===== config.mk =====
export PLATFORM = asap7
export DESIGN_NAME = dcim_shift_acc
export DESIGN_NICKNAME = d
export VERILOG_FILES = /design/src/rtl/dcim_pkg.sv /design/src/rtl/dcim_plane_ext.sv /design/src/rtl/dcim_shift_acc.sv
export SDC_FILE = /design/constraint.sdc
export NUM_CORES = 1
export LEC_CHECK = 0
export ABC_CLOCK_PERIOD_IN_PS = 880
export BUFFER_PORTS_ARGS = -buffer_cell BUFx4_ASAP7_75t_R
export CAP_MARGIN = 20
export CORE_ASPECT_RATIO = 1.25
export CORE_MARGIN = 1
export CORE_UTILIZATION = 40
export CORNER = WC
export CTS_BUF_LIST = BUFx8_ASAP7_75t_R
export CTS_CLUSTER_SIZE = 24
export DETAILED_ROUTE_END_ITERATION = 10
export HOLD_SLACK_MARGIN = 15.0
export SLEW_MARGIN = 15
export SYNTH_ARGS = -nofsm -noshare
export SYNTH_HDL_FRONTEND = slang
export SYNTH_SLANG_ARGS = --single-unit

===== constraint.sdc =====
# times in ps, capacitances in fF
create_clock -name clk -period 880 [get_ports clk]
set_clock_uncertainty 15 [all_clocks]
set_input_delay 88 -clock clk [delete_from_list [all_inputs] [get_ports clk]]
set_output_delay 88 -clock clk [all_outputs]
set_load 1 [all_outputs]

===== src/rtl/dcim_pkg.sv =====
// Shared constants, FSM state type and sign/zero-extension helper for the DCIM output path.
package dcim_pkg;

  localparam int unsigned DEF_IN_W  = 13;
  localparam int unsigned DEF_BITS  = 8;
  localparam int unsigned EXT_MAX_W = 64;

  typedef enum logic [1:0] {IDLE, ACC, DONE} state_t;

  // Extend the low w bits of x: replicate bit w-1 when sus = 1, zero-fill otherwise.
  function automatic logic [EXT_MAX_W-1:0] ext_w(input logic [EXT_MAX_W-1:0] x,
                                                 input int unsigned          w,
                                                 input logic                 sus);
    logic [EXT_MAX_W-1:0] mask;
    logic                 sb;
    mask = ~({EXT_MAX_W{1'b1}} << w);
    sb   = sus & ((x & ~(mask >> 1)) != '0);
    return (x & mask) | ({EXT_MAX_W{sb}} & ~mask);
  endfunction

endpackage


===== src/rtl/dcim_plane_ext.sv =====
// Widens one adder-tree partial sum to accumulator width, optionally negated (signed MSB plane).
module dcim_plane_ext
  import dcim_pkg::*;
#(
  parameter int unsigned IN_W  = DEF_IN_W,
  parameter int unsigned OUT_W = DEF_IN_W + DEF_BITS
) (
  input  logic [IN_W-1:0]  data,
  input  logic             sus,
  input  logic             neg,
  output logic [OUT_W-1:0] plane_c
);

  logic [OUT_W-1:0] ext;

  always_comb begin
    ext     = OUT_W'(ext_w(EXT_MAX_W'(data), IN_W, sus));
    plane_c = neg ? OUT_W'(-ext) : ext;
  end

endmodule


===== src/rtl/dcim_shift_acc.sv =====
// Bit-serial shift-accumulator folding MSB-first activation bit-planes into a full MAC result.
// Optional: define DCIM_SHACC_RELU_EN to clamp negative signed results to zero.
module dcim_shift_acc
  import dcim_pkg::*;
#(
  parameter int unsigned IN_W = DEF_IN_W,
  parameter int unsigned BITS = DEF_BITS
) (
  input  logic                 clk,
  input  logic                 rst_n,
  input  logic                 sus,
  input  logic                 in_valid,
  output logic                 in_ready,
  input  logic [IN_W-1:0]      in_data,
  output logic                 out_valid,
  input  logic                 out_ready,
  output logic [IN_W+BITS-1:0] out_data,
  output logic                 out_sus
);

  localparam int unsigned OUT_W = IN_W + BITS;
  localparam int unsigned CNT_W = $clog2(BITS + 1);

  state_t           state;
  logic [CNT_W-1:0] cnt;
  logic [OUT_W-1:0] acc;
  logic             sus_q;

  logic             take_c;
  logic             first_c;
  logic             last_c;
  logic [OUT_W-1:0] plane_c;
  logic [OUT_W-1:0] acc_next_c;
  logic [OUT_W-1:0] result_c;

  assign in_ready = ~out_valid | out_ready;
  assign take_c   = in_valid & in_ready;
  // Any accepted plane outside ACC starts a new frame (IDLE, or DONE while the result drains).
  assign first_c  = (state != ACC);
  assign last_c   = (cnt == CNT_W'(BITS - 1));

  dcim_plane_ext #(
    .IN_W  (IN_W),
    .OUT_W (OUT_W)
  ) u_plane_ext (
    .data    (in_data),
    .sus     (first_c ? sus : sus_q),
    .neg     (first_c & sus),
    .plane_c (plane_c)
  );

  always_comb begin
    acc_next_c = first_c ? plane_c : OUT_W'((acc << 1) + plane_c);
`ifdef DCIM_SHACC_RELU_EN
    result_c   = (sus_q & acc_next_c[OUT_W-1]) ? '0 : acc_next_c;
`else
    result_c   = acc_next_c;
`endif
  end

  // Frame FSM, plane counter, accumulator and registered result.
  always_ff @(posedge clk or negedge rst_n) begin
    if (!rst_n) begin
      state     <= IDLE;
      cnt       <= '0;
      acc       <= '0;
      sus_q     <= 1'b0;
      out_valid <= 1'b0;
      out_data  <= '0;
      out_sus   <= 1'b0;
    end else begin
      case (state)
        IDLE: begin
          if (take_c) begin
            sus_q <= sus;
            acc   <= acc_next_c;
            cnt   <= CNT_W'(1);
            state <= ACC;
          end
        end
        ACC: begin
          if (take_c) begin
            acc <= acc_next_c;
            if (last_c) begin
              cnt       <= '0;
              out_valid <= 1'b1;
              out_data  <= result_c;
              out_sus   <= sus_q;
              state     <= DONE;
            end else begin
              cnt <= cnt + 1'b1;
            end
          end
        end
        DONE: begin
          if (out_ready) begin
            out_valid <= 1'b0;
            if (take_c) begin
              sus_q <= sus;
              acc   <= acc_next_c;
              cnt   <= CNT_W'(1);
              state <= ACC;
            end else begin
              state <= IDLE;
            end
          end
        end
        default: state <= IDLE;
      endcase
    end
  end

endmodule


===== asap7_excerpts/config.mk =====
# Some lines of asap7/config.mk
# A value set with ?= is a default, which the design's own settings replace.
export DONT_USE_CELLS          = *x1p*_ASAP7* *xp*_ASAP7*
export DONT_USE_CELLS          += SDF* ICG*
export MIN_ROUTING_LAYER       ?= M2
export MIN_CLK_ROUTING_LAYER   ?= M4
export MAX_ROUTING_LAYER       ?= M7

===== asap7_excerpts/tech.lef =====
# Some lines of asap7/lef/asap7_tech_1x_201209.lef
LAYER M1
  TYPE ROUTING ;
  DIRECTION VERTICAL ;
  PITCH 0.036 ;
  WIDTH 0.018 ;
END M1
LAYER M2
  TYPE ROUTING ;
  DIRECTION HORIZONTAL ;
  WIDTH 0.018 ;
  PITCH 0.045 0.036 ;
END M2
LAYER M3
  TYPE ROUTING ;
  DIRECTION VERTICAL ;
  PITCH 0.036 ;
  WIDTH 0.018 ;
END M3
LAYER M4
  TYPE ROUTING ;
  DIRECTION HORIZONTAL ;
  PITCH 0.048 ;
  WIDTH 0.024 ;
END M4
LAYER M5
  TYPE ROUTING ;
  DIRECTION VERTICAL ;
  PITCH 0.048 ;
  WIDTH 0.024 ;
END M5
LAYER M6
  TYPE ROUTING ;
  DIRECTION HORIZONTAL ;
  PITCH 0.064 ;
  WIDTH 0.032 ;
END M6
LAYER M7
  TYPE ROUTING ;
  DIRECTION VERTICAL ;
  PITCH 0.064 ;
  WIDTH 0.032 ;
  TYPE ROUTING ;
  DIRECTION VERTICAL ;
END M7
# Some lines of asap7/lef/asap7sc7p5t_28_R_1x_220121a.lef
SITE asap7sc7p5t
  CLASS CORE ;
  SIZE 0.054 BY 0.270 ;
END asap7sc7p5t

===== asap7_excerpts/setRC.tcl =====
# Some lines of asap7/setRC.tcl
# kohm/um and fF/um, for estimates until the routed wires are extracted.
set_layer_rc -layer M2 -resistance 4.62311E-02 -capacitance 1.84542E-01
set_layer_rc -layer M3 -resistance 3.63251E-02 -capacitance 1.53955E-01
set_layer_rc -layer M4 -resistance 2.03083E-02 -capacitance 1.89434E-01
set_layer_rc -layer M5 -resistance 1.93005E-02 -capacitance 1.71593E-01
set_layer_rc -layer M6 -resistance 1.18619E-02 -capacitance 1.76146E-01
set_layer_rc -layer M7 -resistance 1.25311E-02 -capacitance 1.47030E-01
set_wire_rc -signal -resistance 3.23151E-02 -capacitance 1.73323E-01
set_wire_rc -clock -resistance 5.13971E-02 -capacitance 1.44549E-01

===== asap7_excerpts/cells.lib =====
/* Excerpt of the cell library that the flow read, with its values unchanged. It holds, for a
   selection of cell families, the type with the most instances after synthesis of the first run.
   Some cells of the worst setup path after layout of the first run are included. Some of that
   path's arcs have their delay table, in full. Of an arc's conditions, only those that set its
   delay on the path are kept. The other tables are samples, cut to their first index points. Units
   and nominal conditions, the same in each file, are given once. Everything else is left out. */
/* asap7/lib/NLDM/asap7sc7p5t_AO_RVT_SS_nldm_211120.lib.gz */
library (asap7sc7p5t_AO_RVT_SS_nldm_211120) {
  delay_model : table_lookup;
  capacitive_load_unit (1,ff);
  leakage_power_unit : "1pW";
  time_unit : "1ps";
  voltage_unit : "1V";
  input_threshold_pct_fall : 50;
  input_threshold_pct_rise : 50;
  nom_temperature : 100;
  nom_voltage : 0.63;
  output_threshold_pct_fall : 50;
  output_threshold_pct_rise : 50;
  slew_lower_threshold_pct_fall : 10;
  slew_lower_threshold_pct_rise : 10;
  slew_upper_threshold_pct_fall : 90;
  slew_upper_threshold_pct_rise : 90;
  operating_conditions (PVT_0P63V_100C) {
    process : 1;
    temperature : 100;
    voltage : 0.63;
  }
  power_lut_template (power_template_7x7_x1) {
    variable_1 : input_transition_time;
    variable_2 : total_output_net_capacitance;
  }
  cell (AO21x1_ASAP7_75t_R) {
    area : 0.08748;
    leakage_power () {
      value : 1595.57;
    }
    pin (Y) {
      direction : output;
      function : "(A1 * A2) + (B)";
      internal_power () {
        related_pin : "B";
        when : "(!A1 * !A2)";
        rise_power (power_template_7x7_x1) {
          index_1 ("5, 10, 20");
          index_2 ("0.72, 1.44");
          values ( \
            "0.0825674, 0.085276", \
            "0.0801757, 0.0829891", \
            "0.0757783, 0.0782676" \
          );
        }
      }
    }
    pin (A1) {
      direction : input;
      capacitance : 0.514506;
    }
    pin (A2) {
      direction : input;
      capacitance : 0.528252;
    }
    pin (B) {
      direction : input;
      capacitance : 0.529141;
    }
  }
}
/* asap7/lib/NLDM/asap7sc7p5t_INVBUF_RVT_SS_nldm_220122.lib.gz */
library (asap7sc7p5t_INVBUF_RVT_SS_nldm_211120) {
  lu_table_template (delay_template_7x7_x1) {
    variable_1 : input_net_transition;
    variable_2 : total_output_net_capacitance;
  }
  cell (INVx1_ASAP7_75t_R) {
    area : 0.04374;
    leakage_power () {
      value : 707.158;
    }
    pin (Y) {
      direction : output;
      function : "!A";
      timing () {
        related_pin : "A";
        timing_sense : negative_unate;
        timing_type : combinational;
        cell_rise (delay_template_7x7_x1) {
          index_1 ("5, 10, 20, 40, 80, 160, 320");
          index_2 ("0.72, 1.44, 2.88, 5.76, 11.52, 23.04, 46.08");
          values ( \
            "9.93603, 14.6233, 23.8787, 42.3144, 79.1168, 152.711, 299.817", \
            "11.7055, 16.4251, 25.6911, 44.1006, 80.8881, 154.471, 301.598", \
            "15.21, 20.0288, 29.3156, 47.7034, 84.4857, 158.116, 305.027", \
            "20.1677, 26.8262, 36.9058, 55.3468, 92.0173, 165.379, 312.396", \
            "26.7299, 36.0015, 49.924, 70.5385, 107.323, 180.453, 327.172", \
            "35.0102, 47.861, 67.3146, 96.2208, 137.845, 211.234, 357.597", \
            "45.5214, 63.2034, 89.6068, 130.32, 188.379, 272.288, 419.513" \
          );
        }
      }
    }
    pin (A) {
      direction : input;
      capacitance : 0.578766;
    }
  }
}
/* asap7/lib/NLDM/asap7sc7p5t_SEQ_RVT_SS_nldm_220123.lib */
library (asap7sc7p5t_SEQ_RVT_SS_nldm_220123) {
  power_lut_template (passive_power_template_7x1) {
    variable_1 : input_transition_time;
  }
  cell (DFFASRHQNx1_ASAP7_75t_R) {
    area : 0.37908;
    leakage_power () {
      value : 4004.39;
    }
    pin (QN) {
      direction : output;
      function : "IQN";
    }
    pin (CLK) {
      direction : input;
      capacitance : 0.433982;
      internal_power () {
        when : "(!D * !RESETN * !SETN * !QN)";
        rise_power (passive_power_template_7x1) {
          index_1 ("5, 10, 20");
          values ( \
            "0.212268, 0.210696, 0.208206" \
          );
        }
      }
    }
    pin (D) {
      direction : input;
      capacitance : 0.527811;
    }
    pin (RESETN) {
      direction : input;
      capacitance : 0.704025;
    }
    pin (SETN) {
      direction : input;
      capacitance : 1.02641;
    }
    ff (IQN,IQNN) {
      clear : "!SETN";
      clocked_on : "CLK";
      next_state : "!D";
      preset : "!RESETN";
    }
  }
}
/* asap7/lib/NLDM/asap7sc7p5t_SIMPLE_RVT_SS_nldm_211120.lib.gz */
library (asap7sc7p5t_SIMPLE_RVT_SS_nldm_211120) {
  lu_table_template (delay_template_7x7_x1) {
    variable_1 : input_net_transition;
    variable_2 : total_output_net_capacitance;
  }
  cell (FAx1_ASAP7_75t_R) {
    area : 0.20412;
    pin (CON) {
      direction : output;
      function : "(!A * !B) + (!A * !CI) + (!B * !CI)";
      timing () {
        related_pin : "CI";
        timing_sense : negative_unate;
        timing_type : combinational;
        when : "(A * !B)";
        cell_fall (delay_template_7x7_x1) {
          index_1 ("5, 10, 20, 40, 80, 160, 320");
          index_2 ("0.72, 1.44, 2.88, 5.76, 11.52, 23.04, 46.08");
          values ( \
            "19.9923, 26.496, 39.2845, 64.6904, 115.389, 216.713, 419.268", \
            "21.6189, 28.1491, 41.0496, 66.4891, 117.19, 218.527, 421.116", \
            "24.8813, 31.3667, 44.2687, 69.6948, 120.448, 221.717, 424.262", \
            "31.6799, 38.2585, 50.8605, 76.6521, 127.26, 228.32, 430.818", \
            "41.8858, 50.4605, 65.0699, 90.5809, 140.909, 242.211, 444.273", \
            "55.2905, 67.4817, 86.9333, 118.223, 169.359, 269.178, 472.387", \
            "73.302, 89.2543, 116.497, 158.788, 222.967, 325.665, 527.558" \
          );
        }
      }
    }
    pin (SN) {
      direction : output;
      function : "(A * B * !CI) + (A * !B * CI) + (!A * B * CI) + (!A * !B * !CI)";
    }
    pin (A) {
      direction : input;
      capacitance : 1.68142;
    }
    pin (B) {
      direction : input;
      capacitance : 1.83977;
    }
    pin (CI) {
      direction : input;
      capacitance : 1.3961;
    }
  }
}

[After elaboration in Yosys (flattened, before gate mapping)]
Cells that the tools add are included.
Widths: inputs -> output; s select.
Cells by class
  multiplexer cells: 24
  $add $sub $neg: 3
  equal/unequal tests: 8
  bitwise gates (word level): 6
  reductions and logical operators: 12
Operators by type and width (number)
  $mux 21: 4
  $pmux 21 s2: 1
  $add 21x21->21: 1
  $neg 21->21: 1
  $or 13x21->21: 1
  $mux 4: 4
  $pmux 4 s3: 1
  $mux 2: 4
  $ne 2x2->1 const B: 4
  $reduce_and 4->1: 2
  $mux 1: 7
  $pmux 2 s3: 1
  $reduce_and 3->1: 2
  $reduce_bool 2->1: 3
  $add 4x1->4 const B: 1
  $eq 4x3->1 const B: 1
  $pmux 1 s2: 2
  $reduce_and 2->1: 2
  $and 1x1->1: 3
  $reduce_bool 3->1: 1
  $eq 2x1->1 const B: 1
  $eq 2x2->1 const B: 1
  $logic_not 2->1: 1
  $ne 2x1->1 const B: 1
  other kinds (3): 3
Storage, ports and cells
  output and inout bits: 24
  register bits after elaboration: 51
  word-level logic and storage cells: 60

[Longest topological paths before layout]
Gate-level depths: netlist of the first run.
  depth in word-level cells: 11
  depth in mapped cells: 17

[By module]
From an unflattened synthesis of the first run, not the netlist that was laid out.
Unflattened totals
  cells, all modules: 492
  area, all modules: 63.715 um^2
By module, submodules not included
  dcim_shift_acc: area each 58.058 um^2, cells each 445, seq. area each 18.954 um^2, instances 1
  dcim_plane_ext: area each 5.657 um^2, cells each 47, seq. area each 0.000 um^2, instances 1

[Least setup slack after synthesis of the first run]
No wires, ideal clock.
  kind: register to register
  start point: register state[1]
  end point: register acc[16]
  clock period less this slack: 862.1 ps
  library setup time: 13.3 ps
  cell stages (with the launch flop): 18
  data arrival time: 833.8 ps
  slack: 17.9 ps
  path through: DFFASRHQNx1 -> INVx1 -> OA21x2 -> BUFx2 -> AND2x2 -> XNOR2x2 -> NOR2x1 -> FAx1 -> INVx1 -> FAx1 -> OA22x2 -> AO221x1 -> OA221x2 -> OA21x2 -> BUFx6f -> AND4x1 -> OR5x1 -> AO221x2
On the way
  cells in the longest elaborated chain, start to end: 11
  elaborated cells on any way between the ends: 19
  classes of those cells: add/sub: 2; eq/ne: 4; mux: 6; bitwise: 3; reduce/logical: 4
Ends and longest elaborated chain
  from (decl): line dcim_shift_acc.sv:24  | state_t state;
  from (signal assigned): line dcim_shift_acc.sv:64  | state <= IDLE;
  from (signal assigned): line dcim_shift_acc.sv:78  | state <= ACC;
  from (signal assigned): line dcim_shift_acc.sv:89  | state <= DONE;
  $ne 2x1->1: line dcim_shift_acc.sv:39  | assign first_c = (state != ACC);
  $mux 1: line dcim_shift_acc.sv:47  | .sus (first_c ? sus : sus_q),
  $and 1x1->1: line dcim_pkg.sv:17  | sb = sus & ((x & ~(mask >> 1)) != '0);
  $or 13x21->21: line dcim_pkg.sv:18  | return (x & mask) | ({EXT_MAX_W{sb}} & ~mask);
  $neg 21->21: line dcim_plane_ext.sv:18  | plane_c = neg ? OUT_W'(-ext) : ext;
  $mux 21: line dcim_plane_ext.sv:18
  $add 21x21->21: line dcim_shift_acc.sv:53  | acc_next_c = first_c ? plane_c : OUT_W'((acc << 1) + plane_c);
  $mux 21: line dcim_shift_acc.sv:53
  $mux 21: line dcim_shift_acc.sv:74, dcim_shift_acc.sv:82, dcim_shift_acc.sv:98
  $mux 21: line dcim_shift_acc.sv:96  | if (out_ready) begin
  $pmux 21 s2: line dcim_shift_acc.sv:72  | case (state)
  to (signal assigned): line dcim_shift_acc.sv:76  | acc <= acc_next_c;
  to (signal assigned): line dcim_shift_acc.sv:83  | acc <= acc_next_c;
  to (signal assigned): line dcim_shift_acc.sv:100  | acc <= acc_next_c;
  to (decl): line dcim_shift_acc.sv:26  | logic [OUT_W-1:0] acc;
Several ways; a longest one is shown, not always the timed one. The select of a mux whose other input is x is not followed.
A chain may end at the register's enable or synchronous reset.

[Final worst setup path of the first run]
Same ends and word-level chain as after synthesis.

[Cells and area after synthesis of the first run, for the excerpt's cell types]
Instances and area
  AO21x1: number 58, total area 5.074 um^2
  INVx1: number 57, total area 2.493 um^2
  DFFASRHQNx1: number 50, total area 18.954 um^2
  FAx1: number 2, total area 0.408 um^2
  types not in the excerpt (41): number 325, total area 36.756 um^2
  all cells: number 492, total area 63.685 um^2

[Cell delays on the worst setup path of the routed design of the first run]
With extracted wires. A load is pins plus wire; the timer also models wire resistance, so a delay can differ from the table's value at that load.
Launch
  kind: register to register
  clock arrival at the launching flip-flop: 73.0 ps
Arc by arc
  DFFASRHQNx1: timing arc CLK -> QN, transitions rise -> fall, input wire delay 0.0 ps, input transition 31.6 ps, load 1.29 fF, cell delay 97.2 ps, output arrival 170.2 ps
  INVx1: timing arc A -> Y, transitions fall -> rise, input wire delay 0.1 ps, input transition 42.3 ps, load 1.17 fF, cell delay 24.8 ps, output arrival 195.1 ps
  OA21x2: timing arc A1 -> Y, transitions rise -> rise, input wire delay 0.1 ps, input transition 28.6 ps, load 1.63 fF, cell delay 38.8 ps, output arrival 233.9 ps
  AND2x2: timing arc B -> Y, transitions rise -> rise, input wire delay 0.1 ps, input transition 20.5 ps, load 0.93 fF, cell delay 31.0 ps, output arrival 265.0 ps
  XNOR2x2: timing arc B -> Y, transitions rise -> fall, input wire delay 0.1 ps, input transition 14.8 ps, load 1.94 fF, cell delay 56.3 ps, output arrival 321.3 ps
  NOR2x1: timing arc B -> Y, transitions fall -> rise, input wire delay 0.1 ps, input transition 21.5 ps, load 1.61 fF, cell delay 22.7 ps, output arrival 344.2 ps
  FAx1: timing arc CI -> CON, transitions rise -> fall, input wire delay 0.1 ps, input transition 36.6 ps, load 1.79 fF, cell delay 40.1 ps, output arrival 384.5 ps
  INVx1: timing arc A -> Y, transitions fall -> rise, input wire delay 0.1 ps, input transition 54.1 ps, load 1.45 fF, cell delay 30.1 ps, output arrival 414.7 ps
  FAx1: timing arc CI -> CON, transitions rise -> fall, input wire delay 0.1 ps, input transition 35.4 ps, load 2.16 fF, cell delay 42.9 ps, output arrival 457.7 ps
  OA22x2: timing arc A2 -> Y, transitions fall -> fall, input wire delay 0.2 ps, input transition 61.4 ps, load 0.98 fF, cell delay 51.9 ps, output arrival 509.8 ps
  AO221x1: timing arc B2 -> Y, transitions fall -> fall, input wire delay 0.1 ps, input transition 18.2 ps, load 1.99 fF, cell delay 54.0 ps, output arrival 563.9 ps
  OA221x2: timing arc B2 -> Y, transitions fall -> fall, input wire delay 0.2 ps, input transition 33.4 ps, load 2.25 fF, cell delay 59.9 ps, output arrival 624.0 ps
  OA21x2: timing arc A1 -> Y, transitions fall -> fall, input wire delay 0.2 ps, input transition 25.8 ps, load 6.80 fF, cell delay 57.1 ps, output arrival 681.3 ps
  AND4x1: timing arc C -> Y, transitions fall -> fall, input wire delay 1.8 ps, input transition 46.7 ps, load 0.56 fF, cell delay 35.1 ps, output arrival 718.2 ps
  OR5x1: timing arc B -> Y, transitions fall -> fall, input wire delay 0.0 ps, input transition 14.3 ps, load 1.16 fF, cell delay 69.4 ps, output arrival 787.6 ps
  AO221x2: timing arc B2 -> Y, transitions fall -> fall, input wire delay 0.1 ps, input transition 30.7 ps, load 0.78 fF, cell delay 55.8 ps, output arrival 843.5 ps
At the end point
  data arrival time: 843.6 ps
  required time: 928.9 ps
  slack: 85.3 ps

==> impl_metrics.ini, run 1 <==
[status]
status = complete, no violations

[die]
io_pins = 42
die-area_um2 = 214
fp.dieH_um = 16.1
die_w_um = 13.3
rows = 51
initial_core_util = 0.412
core_um2 = 155

[finish]
antenna_cells = 0
drive_gt1_frac = 0.367
layout.nets = 586
instances_no_fill = 669
syn_to_final_growth_pct = 13.4
fin_util = 0.467

[detailed_routing]
drtPass1Iterations = 4
post_drt_via_cell_ratio = 6.95
remaining_drc_errors = 0
routed_wl_um = 1380
wl_per_cell_um = 2.06
final_antenna_net_count = 0
vias = 4649
first_iter_violations = 87

[pwr]
pwr-share-comb = 0.670
power_switching_mw = 0.179
internal_power_mw = 0.268
p_per_area_mw_per_mm2 = 6190
vdd_drop_max_uv = 3030
leakagePower_nw = 696
clkPwrFrac = 0.082
p_total_mw = 0.447
p_seq_frac = 0.248
switching_share = 0.400

[cts]
cts_made_buffers = 5
clk-insertion-delay-late_ps = 74
cts_max_level = 2
cts_root_buffer = BUFx8
path_clk_slew_ps = 32
cts_tree = done
cts_setup_buffers = 0
cts.sink_count = 50
cts_hold_buf = 0
ctsLongestPathBuffers = 2
cts_resized = 0

[synth]
post-synth-top-count-cell = AO21x1
yosysUniqueCellTypes = 45
yosys-top-cells-area = DFFASRHQNx1 30%, AO21x1 8.0%, XNOR2x2 6.0%
synth_top_area_frac = 0.298
synth_ff_type = DFFASRHQNx1
synth_commonest_cells = 58 x AO21x1, 57 x INVx1, 50 x DFFASRHQNx1
synth_area_per_cell_um2 = 0.129
async_flop_share = 1.00
syn-cell-area_um2 = 63.7
netlist_instances = 492
synth_seq_area_share = 0.298
synth_top_area_cell = DFFASRHQNx1
ys_ff_latch = 50
yosysWarnings = 1

[timing]
finalSetupViolations = 0
rsz0062_at_grt = no
tns_ps = 0
worstMarginPinSlew_ps = 211
fin_crit_ps = 795
slew_headroom = 0.342
hold_viol_final = 0
fmaxAchievable_mhz = 1260
finalCritPeriodShare = 0.903
slew_violations = 0

[global_route]
grt_pass1_wl_um = 2230
grt_pass1_vias = 4445
track_usage = 0.0803
grt_max_degree = 51
grt_remaining_overflow = 0

[placed_design]
dp_hpwl_um = 1050
io_buffers = 41
gp_congestion = 0.538
dp_cells = 661

[job]
cap_violations = 0

[critical_path]
startpoint_type = flop
r2r_slack_ps = 85
worst_setup_path_end_kind = flop
cp.required_ps = 929
crit_fanout = 8
worstPathArrival_ps = 844
critPathKind = flop to flop

[worst_hold_path]
hp-class = input port to asynchronous set/reset pin
[cells by family after synthesis]
logic type | synth area share
AOI/OAI and AO/OA | 0.252
xor gates and xnor gates | 0.102
adders and majority gates | 0.0229
buffers and inverters | 0.0820
DFF | 0.298
other | 0.000687
and+or+nand+nor | 0.243
[cells in the final DEF, fill, tap and decap left out, types with 5 or more instances in the layout]
| cell | n |
|---|---|
| AND4x1 | 10 |
| OR4x1 | 8 |
| BUFx8 | 5 |
| XNOR2x2 | 24 |
| AND3x1 | 25 |
| AO221x1 | 7 |
| TIEHIx1 | 50 |
| AOI21x1 | 7 |
| OR3x1 | 16 |
| OA21x2 | 27 |
| DFFASRHQNx1 | 50 |
| OA211x2 | 11 |
| XNOR2x1 | 6 |
| BUFx2 | 8 |
| OR2x2 | 13 |
| AND2x2 | 35 |
| INVx1 | 57 |
| BUFx4 | 41 |
| XOR2x2 | 10 |
| AO21x1 | 58 |
| NOR2x1 | 18 |
| MAJx2 | 8 |
| NAND2x1 | 20 |
[metal layers]
layer,track usage,up-vias,wire (um),share of wire
M1,-,1791,-,-
M2,0.178,2604,531,0.38
M3,0.176,221,736,0.53
M4,0.0162,33,81,0.059
M5,0.0172,0,31,0.022
M6,0,0,0,0
M7,0,-,0,0
[power groups by stage]
stage	Clock (mW)	Sequential [mW]	Combinational, mW
after floorplan	0	0.104	0.265
after global routing	0.0393	0.113	0.315
final	0.0367	0.111	0.299
after global placement	0	0.112	0.298
after detailed placement	0	0.112	0.300
after CTS	0.0376	0.111	0.301
[critical path: stages, from the launching register on]
cell,delay [ps]
DFFASRHQNx1,97
INVx1,25
OA21x2,39
AND2x2,31
XNOR2x2,56
NOR2x1,23
FAx1,40
INVx1,30
FAx1,43
OA22x2,52
AO221x1,54
OA221x2,60
OA21x2,57
AND4x1,35
OR5x1,69
AO221x2,56
[per-stage QoR]
| stage | hold WS, ps | area, um^2 | setup slack, ps |
|---|---|---|---|
| 5_1_grt | 41.8 | 72.2 | 57.4 |
| 2_1_floorplan | 44.8 | 65.8 | 17.9 |
| 4_1_cts | 39.2 | 72.2 | 85.8 |
| 3_3_place_gp | 69.6 | 70.8 | 84.2 |
| 3_5_place_dp | 70.9 | 70.8 | 77.2 |
| 6_report | 37.6 | 72.2 | 85.3 |
[state kept, by name, summed over array words and instances (netlist names)]
name and count:
out_data 21, acc 20, cnt 4, state 2, out_sus 1, out_valid 1
sus_q 1
[cell type report]
class	count	area (um^2)
Tie cell	50	2.19
Clock buffer	5	0.875
Clock inverter	3	0.496
Fill cell	844	82.4
Multi-Input combinational cell	353	39.5
Tap cell	102	2.97
Sequential cell	50	19.0
Inverter	57	2.49
Timing Repair Buffer	49	4.77
[path summary, 6_finish.rpt]
path | cells after the start | end | from
worst max-delay path | 15 | acc[16] | state[1]
worst min-delay path | 1 | out_data[4] | rst_n
min in group clk | 3 | state[1] | out_ready
max in group asynchronous | 1 | out_data[10] | rst_n
worst max register to register | 15 | acc[16] | state[1]
worst min register to register | 1 | out_data[3] | out_data[3]
Note: power is estimated with default switching activity, not from simulation.
==> run 2: changes to the inputs <==
CORE_ASPECT_RATIO = unset   (was 1.25)
==> run 2 against run 1 <==
Worst hold slack got worse by 2.1 ps. Sequential power about the same. Die area decreased by 0.15%. Maximum frequency increased by 0.55%. Utilization decreased by 0.82 points. Sequential cell count unchanged. Design area decreased by 0.73%.
==> impl_metrics.ini, run 2 (same netlist as run 1, synthesis figures left out) <==
[timing]
holdWs_ps = 35.5
tns_ps = 0
rsz0062_at_grt = no
slew_headroom = 0.332
fin_crit_ps = 790
finalCritPeriodShare = 0.898
slew_violations = 0
hold_viol_final = 0
fmaxAchievable_mhz = 1270
finalSetupViolations = 0
worstMarginPinSlew_ps = 214

[finish]
antenna_cells = 0
layout_common_cells = 58 x AO21x1, 57 x INVx1, 50 x DFFASRHQNx1, 50 x TIEHIx1, 41 x BUFx4
largestRegisters = out_data (21), acc (20), cnt (4)
largest_register = out_data
multi_input_area_um2 = 39.5
regArea_um2 = 19.0
fill_cells = 827
largest_reg_flops = 21
layout.nets = 586
syn_to_final_growth_pct = 12.6
final_common_cell = AO21x1
drive_gt1_frac = 0.367

[pwr]
leakagePower_nw = 696
vdd_drop_max_uv = 1680
p_per_area_mw_per_mm2 = 6240

[detailed_routing]
first_iter_violations = 148
routed_wl_um = 1400
remaining_drc_errors = 0
vias = 4734
final_antenna_net_count = 0
drtPass1Iterations = 4
wl_per_cell_um = 2.12
post_drt_via_cell_ratio = 7.18

[global_route]
track_usage = 0.0804
grt_pass1_wl_um = 2190
grt_pass1_vias = 4306
grt_remaining_overflow = 0
grt_max_degree = 51

[die]
die_w_um = 14.6
fp.dieH_um = 14.6
die-area_um2 = 214
rows = 46
core_um2 = 156
io_pins = 42
initial_core_util = 0.408

[cts]
clk-insertion-delay-late_ps = 73
cts_made_buffers = 5
cts.sink_count = 50
cts_hold_buf = 0
cts_max_level = 2
cts_root_buffer = BUFx8
ctsLongestPathBuffers = 2
cts_resized = 0
path_clk_slew_ps = 30
cts_tree = done
cts_setup_buffers = 0

[critical_path]
critPathKind = flop to flop
worst_setup_path_end_kind = flop
startpoint_type = flop
crit_fanout = 8
worstPathArrival_ps = 842
cp.required_ps = 932

[job]
cap_violations = 0

[worst_hold_path]
hp-class = input port to asynchronous set/reset pin

[status]
status = complete, no violations

[placed_design]
io_buffers = 41
dp_hpwl_um = 1030
gp_congestion = 0.554
run 2: cell count changes in the layout (fill, tap and decap cells not counted):
cell and delta:
CKINVDCx5p33 -1, INVx5 -1, BUFx3 +1, BUFx2 -1
INVx4 +2
run 2: worst paths after layout:
path	start	end	cells after the start	slack [ps]
max reg2reg	state[1]	acc[16]	15	90
min	rst_n	cnt[1]	1	35
min reg2reg	cnt[3]	cnt[3]	1	71
max	state[1]	acc[16]	15	90
min in group clk	out_ready	state[1]	3	42
max in group asynchronous	rst_n	out_data[5]	1	762
run 2: worst max-delay path, stage by stage (launching register included):
cell and delay (ps):
DFFASRHQNx1 95, INVx1 24, OA21x2 39, AND2x2 32, XNOR2x2 56, NOR2x1 22, FAx1 39, INVx1 30
FAx1 45, OA22x2 53, AO221x1 54, OA221x2 62, OA21x2 57, AND4x1 34, OR5x1 69, AO221x2 55
run 2: layout make-up:
class / count / area share
multi-input cells: 353 / 0.551
repair buffers: 49 / 0.0667
tie cells: 50 / 0.0305
clock buffers: 5 / 0.0122
inverters: 57 / 0.0348
flip-flops and latches: 50 / 0.264
clock inverters: 3 / 0.00346
well taps: 92 / 0.0374
run 2: power breakdown:
| part | total, mW | switching [mW] | internal, mW |
|---|---|---|---|
| Combinational | 0.300 | 0.135 | 0.164 |
| Clock | 0.0363 | 0.0197 | 0.0165 |
| Sequential | 0.110 | 0.0242 | 0.0862 |
| Total | 0.447 | 0.179 | 0.267 |
run 2: metrics by stage:
| step | power, mW | setup slack [ps] | util | instances | cell area [um^2] |
|---|---|---|---|---|---|
| detailed placement | 0.412 | 72.5 | 0.452 | 651 | 70.6 |
| global placement | 0.409 | 81.2 | 0.452 | 651 | 70.6 |
| floorplan | 0.368 | 17.9 | - | 541 | 65.8 |
| global route | 0.466 | 62.0 | 0.459 | 659 | 71.7 |
| CTS | 0.448 | 91.5 | 0.459 | 659 | 71.7 |
| finish | 0.447 | 89.6 | 0.459 | 659 | 71.7 |
run 2: routing by layer:
| metal | vias to the layer above | wire (um) | track usage |
|---|---|---|---|
| M1 | 1792 | - | - |
| M6 | 0 | 0 | 0 |
| M5 | 2 | 26 | 0.0155 |
| M4 | 30 | 115 | 0.0248 |
| M7 | - | 0 | 0 |
| M3 | 229 | 685 | 0.161 |
| M2 | 2681 | 572 | 0.190 |
==> run 3: changes to the inputs <==
ABC_AREA = 1   (was unset)
SETUP_SLACK_MARGIN = 15.0   (was unset)
==> run 3 against run 2 <==
Combinational power increased by 35%. Area after synthesis increased by 11%. Sequential share of layout area fell by 2.5 points. Critical path depth is the same. Count of clock-buffer cells in the layout stayed put. Via count is 4.7% higher. Maximum frequency up 0.53%. Critical endpoint is now acc[10]. Largest cell class unchanged.
==> impl_metrics.ini, run 3 <==
[critical_path]
cpMaxStageDelayCell = DFFASRHQNx1
critPathLaunch = state[0]
worstPathArrival_ps = 810
startpoint_type = flop
cp.required_ps = 904
critPathKind = flop to flop
r2r-end = acc[10]
r2r_cells = 15
r2r-start = state[0]
crit_path_end = acc[10]
r2r_slack_ps = 94
max_stage_delay_ps = 122
cp_cell_sequence = INVx3 > AOI21x1 > NAND2x1 > XOR2x2 > NOR2x1 > FAx1 > INVx1 > FAx1 > NOR3x1 > OAI21x1 > NOR3x1 > NOR2x1 > XOR2x2 > AO21x1 > AOI21x1
worst_setup_path_end_kind = flop
crit_fanout = 7

[detailed_routing]
wl_m2_um = 551
drtPass1Iterations = 3
m4WireLength_um = 75
final_antenna_net_count = 0
routed_wl_um = 1410
vias = 4957
wl_m3_um = 758
remaining_drc_errors = 0
post_drt_via_cell_ratio = 6.46
first_iter_violations = 78
wl_per_cell_um = 1.84

[finish]
antenna_cells = 0
instances_no_fill = 767
layout_common_cells = 99 x INVx1, 88 x NOR2x1, 72 x AOI21x1, 57 x NAND2x1
final_common_cell = INVx1
largest_reg_flops = 21
syn_to_final_growth_pct = 11.8
largestRegisters = out_data (21), acc (20), cnt (4)
drive_gt1_frac = 0.188
layout.nets = 691
largest_register = out_data
fill_cells = 920

[pwr]
leakagePower_nw = 702
p_per_area_mw_per_mm2 = 6940
p_total_mw = 0.550
vdd_drop_max_uv = 1710

[synth]
post-synth-top-count-cell = INVx1
syn-cell-area_um2 = 70.8
yosys-top-cells-area = DFFASRHQNx1 27%, AOI21x1 12%, NOR2x1 11%
synth_seq_area_share = 0.268
async_flop_share = 1.00
synth_ff_type = DFFASRHQNx1
synth_area_per_cell_um2 = 0.121
synth_top_area_frac = 0.268
synth_top_area_cell = DFFASRHQNx1
yosysWarnings = 1
ys_ff_latch = 50
synth_commonest_cells = 99 x INVx1, 88 x NOR2x1, 72 x AOI21x1
yosysUniqueCellTypes = 34
netlist_instances = 583

[worst_hold_path]
hp-class = input port to asynchronous set/reset pin

[timing]
rsz0062_at_grt = no
holdWs_ps = 34.2
finalCritPeriodShare = 0.893
setup_ws_ps = 93.8
worstMarginPinSlew_ps = 204
fin_crit_ps = 786
slew_headroom = 0.362
tns_ps = 0
hold_viol_final = 0
finalSetupViolations = 0
fmaxAchievable_mhz = 1270
slew_violations = 0

[global_route]
track_usage = 0.0774
grt_max_degree = 51
grt_pass1_vias = 4786
grt_pass1_wl_um = 2320
grt_remaining_overflow = 0

[cts]
path_clk_slew_ps = 29
clk-insertion-delay-late_ps = 72
ctsLongestPathBuffers = 2
cts_resized = 0
cts_max_level = 2
cts.sink_count = 50
cts_made_buffers = 5
cts_tree = done
cts_root_buffer = BUFx8

[placed_design]
dp_cells = 756
pre_cts_slack_ps = 47.1
gp_congestion = 0.562
io_buffers = 41
dp_hpwl_um = 1120

[die]
fp.dieH_um = 15.3
die-area_um2 = 234
initial_core_util = 0.413
core_um2 = 171
rows = 48
io_pins = 42
die_w_um = 15.3

[status]
status = complete, no violations

[job]
cap_violations = 0
## run 3: cell types whose count changed after synthesis, sizes merged, moves of 20 or more
cell	before	now
INV	57	101
AOI21	7	72
XNOR2	30	2
OA21	27	7
AND2	35	15
NOR2	18	95
NAND2	21	62
OAI21	3	41
## run 3: worst min-delay path by stage
stage | from | end | slack [ps] | cells after the start
global placement | out_data[15] | out_data[15] | 87 | 3
detailed placement | out_data[17] | out_data[17] | 87 | 3
global route | rst_n | acc[9] | 43 | 1
finish | rst_n | acc[9] | 34 | 1
CTS | rst_n | acc[11] | 39 | 1
floorplan | rst_n | acc[0] | 45 | 0
## run 3: area by class of cell
| cell class | count | area [um^2] | share of cell area |
|---|---|---|---|
| Timing Repair Buffer | 53 | 5.09 | 0.0643 |
| Inverter | 101 | 4.46 | 0.0564 |
| Clock inverter | 2 | 0.175 | 0.00221 |
| Sequential cell | 50 | 19.0 | 0.239 |
| Clock buffer | 5 | 0.875 | 0.0111 |
| Multi-Input combinational cell | 410 | 44.6 | 0.564 |
| Tap cell | 96 | 2.80 | 0.0354 |
| Tie cell | 50 | 2.19 | 0.0276 |
## run 3: stage by stage
stage                util  instance area (um^2)
finish              0.462                  79.1
global route        0.462                  79.1
CTS                 0.460                  78.8
detailed placement  0.454                  77.8
global placement    0.454                  77.8
floorplan               -                  72.9
## run 3: cell families (layout without fill, tap and decap cells)
kind of cell	count (synthesis)	count (layout)	share of synthesized area
fa+ha+maj	4	4	0.00947
flops	50	50	0.268
simple gates	211	211	0.301
compound gates	167	167	0.256
other cells	1	50	0.000618
xor+xnor	28	28	0.0636
buf+inv	122	161	0.102
## run 3: power by group
group          switching [mW]  internal, mW  leakage (nW)
clock                  0.0190        0.0162          19.3
sequential             0.0181        0.0897           119
combinational           0.236         0.170           563
total                   0.273         0.276           702
## run 3: layer usage
layer | global-route usage | part of all wire | up-vias
M1 | - | - | 1954
M2 | 0.170 | 0.39 | 2796
M3 | 0.173 | 0.54 | 178
M4 | 0.0176 | 0.053 | 29
M5 | 0.0116 | 0.016 | 0
M6 | 0 | 0 | 0
M7 | 0 | 0 | -
## run 3: what timing repair did
item / CTS / global route
setup buffers: 0 / 4
endpoints found under the hold margin: 0 / 0
hold buffers: 0 / 0
endpoints found under the setup margin: 0 / 4
## run 3: worst max-delay path, delay by kind of cell, from the launching register on
kind                       cells  cell delay, ps
AOI/OAI and AO/OA              4             161
adders and majority gates      2             107
and+or+nand+nor                5             169
xor gates and xnor gates       2             101
buffers and inverters          2              75
DFF                            1             122
